File: config.mk
export PLATFORM = ihp-sg13g2
export DESIGN_NAME = rr_arbiter_8
export DESIGN_NICKNAME = d
export VERILOG_FILES = /design/src/rtl/rr_arbiter_8.sv
export SDC_FILE = /design/constraint.sdc
export NUM_CORES = 1
export LEC_CHECK = 0
export BUFFER_PORTS_ARGS = -buffer_cell sg13g2_buf_2
export CAP_MARGIN = 40
export CORE_MARGIN = 20
export CORE_UTILIZATION = 35
export DETAILED_ROUTE_END_ITERATION = 10
export PLACE_DENSITY = 0.58
export SYNTH_ARGS = -nofsm -noshare
export SYNTH_HDL_FRONTEND = slang
export SYNTH_SLANG_ARGS = --single-unit
File: constraint.sdc
create_clock -name clk_i -period 2.45 [get_ports clk_i]
set_clock_uncertainty 0.1 [all_clocks]
set_input_delay 0.1225 -clock clk_i [delete_from_list [all_inputs] [get_ports clk_i]]
set_output_delay 0.1225 -clock clk_i [all_outputs]
set_load 0.005 [all_outputs]
File: src/rtl/rr_arbiter_8.sv
// rr_arbiter_8: eight-way round-robin arbiter releasing on ack, withdraw or timeout.
// Ports: clk_i, rst_n_i (async, low); req_0_i..req_7_i requests; ack_i grant done;
//        grant_0_o..grant_7_o one-hot grant; grant_valid_o any grant; timeout_o release pulse.
module rr_arbiter_8 #(
   parameter int unsigned TIMEOUT_CYCLES = 16
) (
   input  logic clk_i,
   input  logic rst_n_i,
   input  logic req_0_i,
   input  logic req_1_i,
   input  logic req_2_i,
   input  logic req_3_i,
   input  logic req_4_i,
   input  logic req_5_i,
   input  logic req_6_i,
   input  logic req_7_i,
   input  logic ack_i,
   output logic grant_0_o,
   output logic grant_1_o,
   output logic grant_2_o,
   output logic grant_3_o,
   output logic grant_4_o,
   output logic grant_5_o,
   output logic grant_6_o,
   output logic grant_7_o,
   output logic grant_valid_o,
   output logic timeout_o
);

   localparam logic [0:0] IDLE  = 1'b0;
   localparam logic [0:0] GRANT = 1'b1;
   localparam logic [7:0] HOLD_MAX = 8'(TIMEOUT_CYCLES - 1);

   logic [7:0] req;
   logic [7:0] grant_q;
   logic [0:0] state_q;
   logic [2:0] ptr_q;
   logic [2:0] idx_q;
   logic [7:0] hold_q;
   logic       valid_q;
   logic       timeout_q;
   logic [2:0] sel_idx;
   logic       sel_hit;
   logic       hit_max;
   logic       withdraw;
   logic       release_g;

   assign req = {req_7_i, req_6_i, req_5_i, req_4_i,
                 req_3_i, req_2_i, req_1_i, req_0_i};

   // First requester at or above ptr; the 3-bit add wraps 7 -> 0.
   always_comb begin
      sel_hit = 1'b0;
      sel_idx = ptr_q;
      for (int i = 0; i < 8; i++) begin
         if (!sel_hit && req[ptr_q + 3'(i)]) begin
            sel_hit = 1'b1;
            sel_idx = ptr_q + 3'(i);
         end
      end
   end

   assign hit_max   = (hold_q == HOLD_MAX);
   assign withdraw  = !req[idx_q];
   assign release_g = ack_i || withdraw || hit_max;

   always_ff @(posedge clk_i or negedge rst_n_i) begin
      if (!rst_n_i) begin
         state_q   <= IDLE;
         grant_q   <= '0;
         valid_q   <= 1'b0;
         timeout_q <= 1'b0;
         ptr_q     <= '0;
         idx_q     <= '0;
         hold_q    <= '0;
      end else begin
         timeout_q <= 1'b0;
         case (state_q)
            IDLE: begin
               if (sel_hit) begin
                  state_q <= GRANT;
                  idx_q   <= sel_idx;
                  grant_q <= 8'b1 << sel_idx;
                  valid_q <= 1'b1;
                  hold_q  <= '0;
               end
            end
            GRANT: begin
               if (release_g) begin
                  state_q   <= IDLE;
                  grant_q   <= '0;
                  valid_q   <= 1'b0;
                  hold_q    <= '0;
                  ptr_q     <= idx_q + 3'd1;
                  // ack or withdraw on the last cycle wins over timeout
                  timeout_q <= hit_max && !ack_i && !withdraw;
               end else begin
                  hold_q <= hold_q + 8'd1;
               end
            end
         endcase
      end
   end

   assign grant_0_o     = grant_q[0];
   assign grant_1_o     = grant_q[1];
   assign grant_2_o     = grant_q[2];
   assign grant_3_o     = grant_q[3];
   assign grant_4_o     = grant_q[4];
   assign grant_5_o     = grant_q[5];
   assign grant_6_o     = grant_q[6];
   assign grant_7_o     = grant_q[7];
   assign grant_valid_o = valid_q;
   assign timeout_o     = timeout_q;

endmodule

==> metrics.log, run 1 <==
[metrics] result of the run: completed
[metrics] Synth top cells by count: sg13g2_nand2_1, sg13g2_dfrbpq_1, sg13g2_nor2_1
[metrics] iteration count of the initial detailed-routing pass: 4
[metrics] dominant cell by count in the synthesized netlist: sg13g2_nand2_1
[metrics] final critical path time including I/O delays and setup: approximately 2.2 ns
[metrics] total count of hold-check failures in the final report: 0
[metrics] capturing element type of the critical path: register
[metrics] number of antenna violations at the first check in global routing: 0
[metrics] Yosys warning count: 1
[metrics] wire length of the first global-routing pass: roughly 11000 µm
[metrics] Clock Sinks: 25
[metrics] maximum operating frequency: between 400 and 500 MHz
[metrics] total CTS buffers: 5
[metrics] final count of negative-setup-slack endpoints: 0
[metrics] all-layer global routing usage: 0.04521
[metrics] non-filler cells, final: approximately 280
[metrics] setup repair after global routing missed its margin: false
[metrics] Die W: roughly 140 µm
[metrics] FF+latch count, synth: 25
[metrics] Data required, critical path: around 2.4 ns
[metrics] arrival time of data at the critical path endpoint: about 2.2 ns
[metrics] post-detail-place hpwl: around 5500 µm
[metrics] htree depth: 2
[metrics] drt wl/cell: between 20 and 30 µm
[metrics] cell area reported after detailed placement: 3828 µm²
[metrics] die outline height: ~140 µm
[metrics] tap cells: 0
[metrics] Post-CTS Repair Setup Buffers: 0
[metrics] number of global-route vias before repair: approximately 1700
[metrics] critical path peak fanout: 8
[metrics] initial core utilization: 0.3711
[metrics] net total in the final layout: approximately 290
[metrics] std cell rows: 26
[metrics] routed via count divided by cell count: approximately 6.4
[metrics] final weighted congestion in routability-driven placement: just over 0.5
[metrics] number of filler cells placed in the layout: 684
[metrics] number of max-fanout violations in the final report: 0
[metrics] overall via count from detail_route: 1753
[metrics] post-route cell area: between 3000 and 4000 µm²
[metrics] Net Count, Synth: between 200 and 300
[metrics] violation count after the first detailed-routing iteration: 68
[metrics] DIE AREA: roughly 21000 µm²
[metrics] max cap viols: 0
[metrics] total grt overflow: 0
[metrics] fraction of layout cells with a size suffix above 1: 0.1491
[metrics] post-detailed-route DRC marker count: 0
[metrics] part of the Yosys area used for sequential elements: 0.3239
[metrics] pin count of the biggest net entering global routing: 9
[metrics] layout overhead on the synthesized area: 3.983%
[metrics] worst setup path startpoint: ptr_q[0]$_DFFE_PN0P_
[metrics] port bufs: 20
[metrics] synthesized area divided by synthesized cell count: approximately 16 µm²
[metrics] Clock Tree Buf Depth: 2
[metrics] share of the clock period used by the worst path after layout: 0.8942
[metrics] cell type contributing the most total cell area after synthesis: sg13g2_dfrbpq_1
[metrics] Worst setup SP type: register
[metrics] area fraction of the dominant cell type after synthesis: 0.3239
[metrics] remaining number of nets flagged by the antenna check after routing: 0
[metrics] post-detailed-routing wire length: a little under 7000 µm
[metrics] count of cells resized by post-cts repair: 0
[metrics] TritonCTS clock tree: done
[metrics] worst flop-to-flop path startpoint: ptr_q[0]$_DFFE_PN0P_
[metrics] Worst Hold Class: input pin to asynchronous set/reset pin
[metrics] number of placed cells counting well taps: 266
[metrics] clock root buffer: sg13g2_buf_4
[metrics] ys flop type: sg13g2_dfrbpq_1
[metrics] top cells by area in the synthesized netlist: sg13g2_dfrbpq_1, sg13g2_mux4_1, sg13g2_nand2_1
[metrics] slew of the pin with the lowest slew margin: ~0.32 ns
[metrics] diodes inserted: 0
[metrics] total negative slack for setup checks: 0 ns
[metrics] Clock Latency Late Sink: ~0.19 ns
[metrics] total power density per cell area: roughly 590 nW/µm²
[metrics] hold-fix buffers at CTS: 0
[metrics] classification of the worst setup path: register to register
[metrics] clock-pin slew reported for the worst setup and hold paths after clock tree synthesis: roughly 0.05 ns
[metrics] core box area: 10190 µm²
[metrics] Mapped Cells: between 200 and 250
[metrics] maximum VDD drop: 3.356 mV
[metrics] Syn Std Cell Area: around 3800 µm²
[metrics] number of I/O pins: 21
[metrics] headroom to the max-slew limit: 0.8728
[metrics] leakage dissipation: around 400 nW
[metrics] count of different cell masters after synthesis: 35
[metrics] max-slew violations: 0
## metal layers
layer   vias up  global-route usage  wire length [µm]
Metal3       17             0.07840              3184
Metal2      791              0.1041              3585
Metal1      945                   -                 -
Metal4        0            0.001141               115
Metal5        -                   0                 0
## critical path, cell delays in order, from the launching register on
cell             delay [ns]
sg13g2_dfrbpq_1        0.30
sg13g2_buf_1           0.19
sg13g2_nand2_1         0.12
sg13g2_xnor2_1         0.25
sg13g2_mux2_1          0.28
sg13g2_nor4_1          0.22
sg13g2_nor4_2          0.10
sg13g2_or3_1           0.14
sg13g2_nand4_1         0.05
sg13g2_buf_4           0.11
sg13g2_nand2b_1        0.08
sg13g2_o21ai_1         0.10
## metrics by stage
step	hold slack, ns	total power, mW	worst slack (ns)	utilization
after CTS	0.07676	2.320	0.1701	0.3844
after detailed placement	0.1791	2.146	0.1868	0.3757
after global routing	0.07225	2.503	0.06591	0.3859
final	0.08087	2.339	0.2593	0.3859
after global placement	0.1751	2.152	0.1915	0.3757
after floorplan	0.1195	1.997	0.6178	-
## placed cells by master (no fill, tap or decap), types with 3 or more instances in the layout
master,instances
sg13g2_nor4_1,7
sg13g2_or2_1,3
sg13g2_buf_1,15
sg13g2_a221oi_1,3
sg13g2_o21ai_1,18
sg13g2_and2_1,5
sg13g2_nor2_1,24
sg13g2_nor3_1,12
sg13g2_mux2_2,6
sg13g2_xor2_1,6
sg13g2_buf_4,6
sg13g2_inv_1,14
sg13g2_nor2b_1,6
sg13g2_buf_2,22
sg13g2_mux2_1,6
sg13g2_a21oi_1,11
sg13g2_nand2_1,34
sg13g2_mux4_1,10
sg13g2_nand2b_1,8
sg13g2_a22oi_1,3
sg13g2_dfrbpq_1,25
sg13g2_a21o_1,5
sg13g2_xnor2_1,6
sg13g2_nand3_1,7
## sequential cells by signal (all words and copies together) (netlist names)
signal,flops
grant_q,8
hold_q,8
idx_q,3
ptr_q,3
grant_valid_o,1
state_q,1
timeout_o,1
## report_power, final
part,total [mW],switching (mW),internal [mW]
logic,1.37,0.713,0.657
registers,0.802,0.0868,0.715
clock network,0.168,0.0881,0.0792
total,2.34,0.888,1.45
## final timing paths
kind	endpoint	slack (ns)	cells past startpoint
setup / recovery	grant_q[1]$_DFFE_PN0P_	0.26	11
hold / removal	grant_valid_o$_DFFE_PN0P_	0.08	1
setup reg to reg	grant_q[1]$_DFFE_PN0P_	0.26	11
hold reg to reg	grant_q[5]$_DFFE_PN0P_	0.19	2
max in group asynchronous	grant_q[7]$_DFFE_PN0P_	1.64	3
min in group clk_i	timeout_o$_DFF_PN0_	0.09	4
## layout make-up
class                   instances  area, µm²  area share
multi-input cells             192       2228      0.5667
flip-flops and latches         25       1225      0.3115
repair buffers                 38      323.0     0.08214
clock buffers                   5      72.58     0.01846
inverters                      12      67.13     0.01707
clock inverters                 3      16.33    0.004153
## cells by family (layout without fill, tap and decap cells)
kind of cell / Yosys count / after routing / synth area share
AO/OA/AOI/OAI: 42 / 42 / 0.1142
XOR/XNOR: 12 / 12 / 0.04607
buffers and inverters: 25 / 58 / 0.08685
flip-flops: 25 / 25 / 0.3239
multiplexers: 22 / 22 / 0.1612
AND/OR/NAND/NOR: 116 / 116 / 0.2678
No activity file was read; power rests on OpenSTA's default activity.
==> run 2, diff against run 1 <==
Settings changed: CORE_UTILIZATION 35 to 40, PLACE_DENSITY 0.58 to not set.
==> run 2 against run 1 <==
Clock power is essentially flat. Power shrank 0.38%. Die area is 9.1% lower. Setup slack got worse by 0.035 ns. Global-route usage is 0.22 points higher. Fmax decreased by 1.6%. Cell count is 0.36% lower. Utilization up 4.3 points. Clock-buffer cell count is the same. Design area about the same. Critical path depth unchanged. Sequential share of layout area barely moved.
==> metrics.log, run 2 (synthesized netlist as in run 1, its figures left out) <==
[metrics] total count of hold-check failures in the final report: 0
[metrics] clock root buffer: sg13g2_buf_4
[metrics] clock-pin slew reported for the worst setup and hold paths after clock tree synthesis: about 0.050 ns
[metrics] commonest cells after routing, fill and taps aside: sg13g2_nand2_1, sg13g2_dfrbpq_1, sg13g2_nor2_1
[metrics] max cap viols: 0
[metrics] number of max-fanout violations in the final report: 0
[metrics] initial core utilization: 0.4127
[metrics] cell area reported after detailed placement: between 3000 and 4000 µm²
[metrics] Die W: about 140 µm
[metrics] Worst path max stage delay: 0.33 ns
[metrics] number of I/O pins: 21
[metrics] final critical path time including I/O delays and setup: ~2.2 ns
[metrics] share of the clock period used by the worst path after layout: 0.9084
[metrics] all-layer global routing usage: 0.04736
[metrics] die outline height: 137.2 µm
[metrics] net total in the final layout: around 280
[metrics] proportion of power drawn by combinational gates: 0.587
[metrics] switching power as a share of total power: 0.3774
[metrics] most frequent standard cell in the layout excluding fill and tap cells: sg13g2_nand2_1
[metrics] TritonCTS clock tree: done
[metrics] diodes inserted: 0
[metrics] Post-CTS Repair Setup Buffers: 0
[metrics] DP Worst Slack: ~0.25 ns
[metrics] routed via count divided by cell count: 6.391
[metrics] maximum VDD drop: just over 5 mV
[metrics] wire length of the first global-routing pass: around 10000 µm
[metrics] post-detail-place hpwl: roughly 5000 µm
[metrics] final count of negative-setup-slack endpoints: 0
[metrics] port bufs: 20
[metrics] critical path peak fanout: 8
[metrics] number of global-route vias before repair: about 1800
[metrics] arrival time of data at the critical path endpoint: about 2.2 ns
[metrics] layout overhead on the synthesized area: 4.031%
[metrics] slowest stage cell, crit path: sg13g2_mux4_1
[metrics] core box area: around 9200 µm²
[metrics] result of the run: completed
[metrics] Clock Sinks: 25
[metrics] final setup margin: ~0.22 ns
[metrics] portion of total power attributed to the clock network: 0.071
[metrics] overall via count from detail_route: about 1800
[metrics] pin count of the biggest net entering global routing: 9
[metrics] setup repair after global routing missed its margin: false
[metrics] part of the power in registers: 0.341
[metrics] total CTS buffers: 5
[metrics] post-detailed-route DRC marker count: 0
[metrics] final weighted congestion in routability-driven placement: 0.5189
[metrics] classification of the worst setup path: register to register
[metrics] largest registers: grant_q: 8 flops, hold_q: 8 flops
[metrics] count of cells resized by post-cts repair: 0
[metrics] post-route cell area: between 3000 and 4000 µm²
[metrics] leakage dissipation: 343.6 nW
[metrics] total grt overflow: 0
[metrics] tap cells: 0
[metrics] std cell rows: 25
[metrics] fraction of layout cells with a size suffix above 1: 0.1496
[metrics] sequence of cells on the critical path: buf_8 > buf_2 > mux4_1 > nor2_1 > nand2b_1 > nor4_1 > nor4_2 > nand3_1 > nand4_1 > buf_1 > o21ai_1
[metrics] Clock Latency Late Sink: 0.19 ns
[metrics] violation count after the first detailed-routing iteration: 115
[metrics] Worst Hold Class: input pin to asynchronous set/reset pin
[metrics] crit path buf inv count: 3
[metrics] headroom to the max-slew limit: 0.8756
[metrics] total power density per cell area: 592.4 nW/µm²
[metrics] NetSw: 0.8795 mW
[metrics] iteration count of the initial detailed-routing pass: 4
[metrics] Clock Tree Buf Depth: 2
[metrics] dominant delay contributor by cell family on the critical path: simple AND/OR/NAND/NOR gates
[metrics] cell internal power dissipation: between 1 and 1.5 mW
[metrics] remaining number of nets flagged by the antenna check after routing: 0
[metrics] Worst setup SP type: register
[metrics] drt wl/cell: 23.78 µm
[metrics] number of antenna violations at the first check in global routing: 0
[metrics] DIE AREA: 18830 µm²
[metrics] capturing element type of the critical path: register
[metrics] Data required, critical path: 2.42 ns
[metrics] total negative slack for setup checks: 0 ns
[metrics] htree depth: 2
[metrics] logic depth of the worst setup path including buffers: 11
[metrics] max-slew violations: 0
[metrics] slew of the pin with the lowest slew margin: 0.3120 ns
[metrics] depth of the most critical reg-to-reg path: 11
[metrics] maximum operating frequency: ~450 MHz
[metrics] hold-fix buffers at CTS: 0
[metrics] post-detailed-routing wire length: ~6500 µm
## run 2: area by class of cell
class                   count  area, µm²
clock buffers               5      72.58
multi-input cells         192       2228
repair buffers             37      324.8
inverters                  12      67.13
clock inverters             3      16.33
fillers                   568       5229
flip-flops and latches     25       1225
## run 2: layer usage
| layer | vias to the layer above | wire length [µm] | part of all wire | GRT usage |
|---|---|---|---|---|
| Metal1 | 943 | - | - | - |
| Metal3 | 22 | 2931 | 0.45 | 0.07617 |
| Metal5 | - | 0 | 0 | 0 |
| Metal4 | 0 | 128 | 0.020 | 0 |
| Metal2 | 786 | 3455 | 0.53 | 0.1185 |
## run 2: stage by stage
step / utilization / power [mW] / hold slack (ns) / instances
after floorplan: - / 1.997 / 0.1195 / 242
after global placement: 0.4196 / 2.165 / 0.1774 / 266
after detailed placement: 0.4196 / 2.165 / 0.1786 / 266
after CTS: 0.4293 / 2.338 / 0.05001 / 274
after global routing: 0.4293 / 2.495 / 0.04534 / 274
final: 0.4293 / 2.330 / 0.05307 / 274
## run 2: path summary, 6_finish.rpt
check / from / end / slack (ns)
worst min register to register: grant_q[7]$_DFFE_PN0P_ / grant_q[7]$_DFFE_PN0P_ / 0.19
min in group clk_i: ack_i / timeout_o$_DFF_PN0_ / 0.08
worst min-delay path: rst_n_i / hold_q[0]$_DFFE_PN0P_ / 0.05
worst max register to register: ptr_q[0]$_DFFE_PN0P_ / grant_q[3]$_DFFE_PN0P_ / 0.22
max in group asynchronous: rst_n_i / ptr_q[0]$_DFFE_PN0P_ / 1.69
worst max-delay path: ptr_q[0]$_DFFE_PN0P_ / grant_q[3]$_DFFE_PN0P_ / 0.22
## run 2: power by group through the flow
stage	Clock, mW	Sequential (mW)	Combinational (mW)
CTS	0.174	0.797	1.37
detailed placement	0	0.807	1.36
global placement	0	0.805	1.36
floorplan	0	0.764	1.23
finish	0.166	0.795	1.37
global route	0.187	0.806	1.50
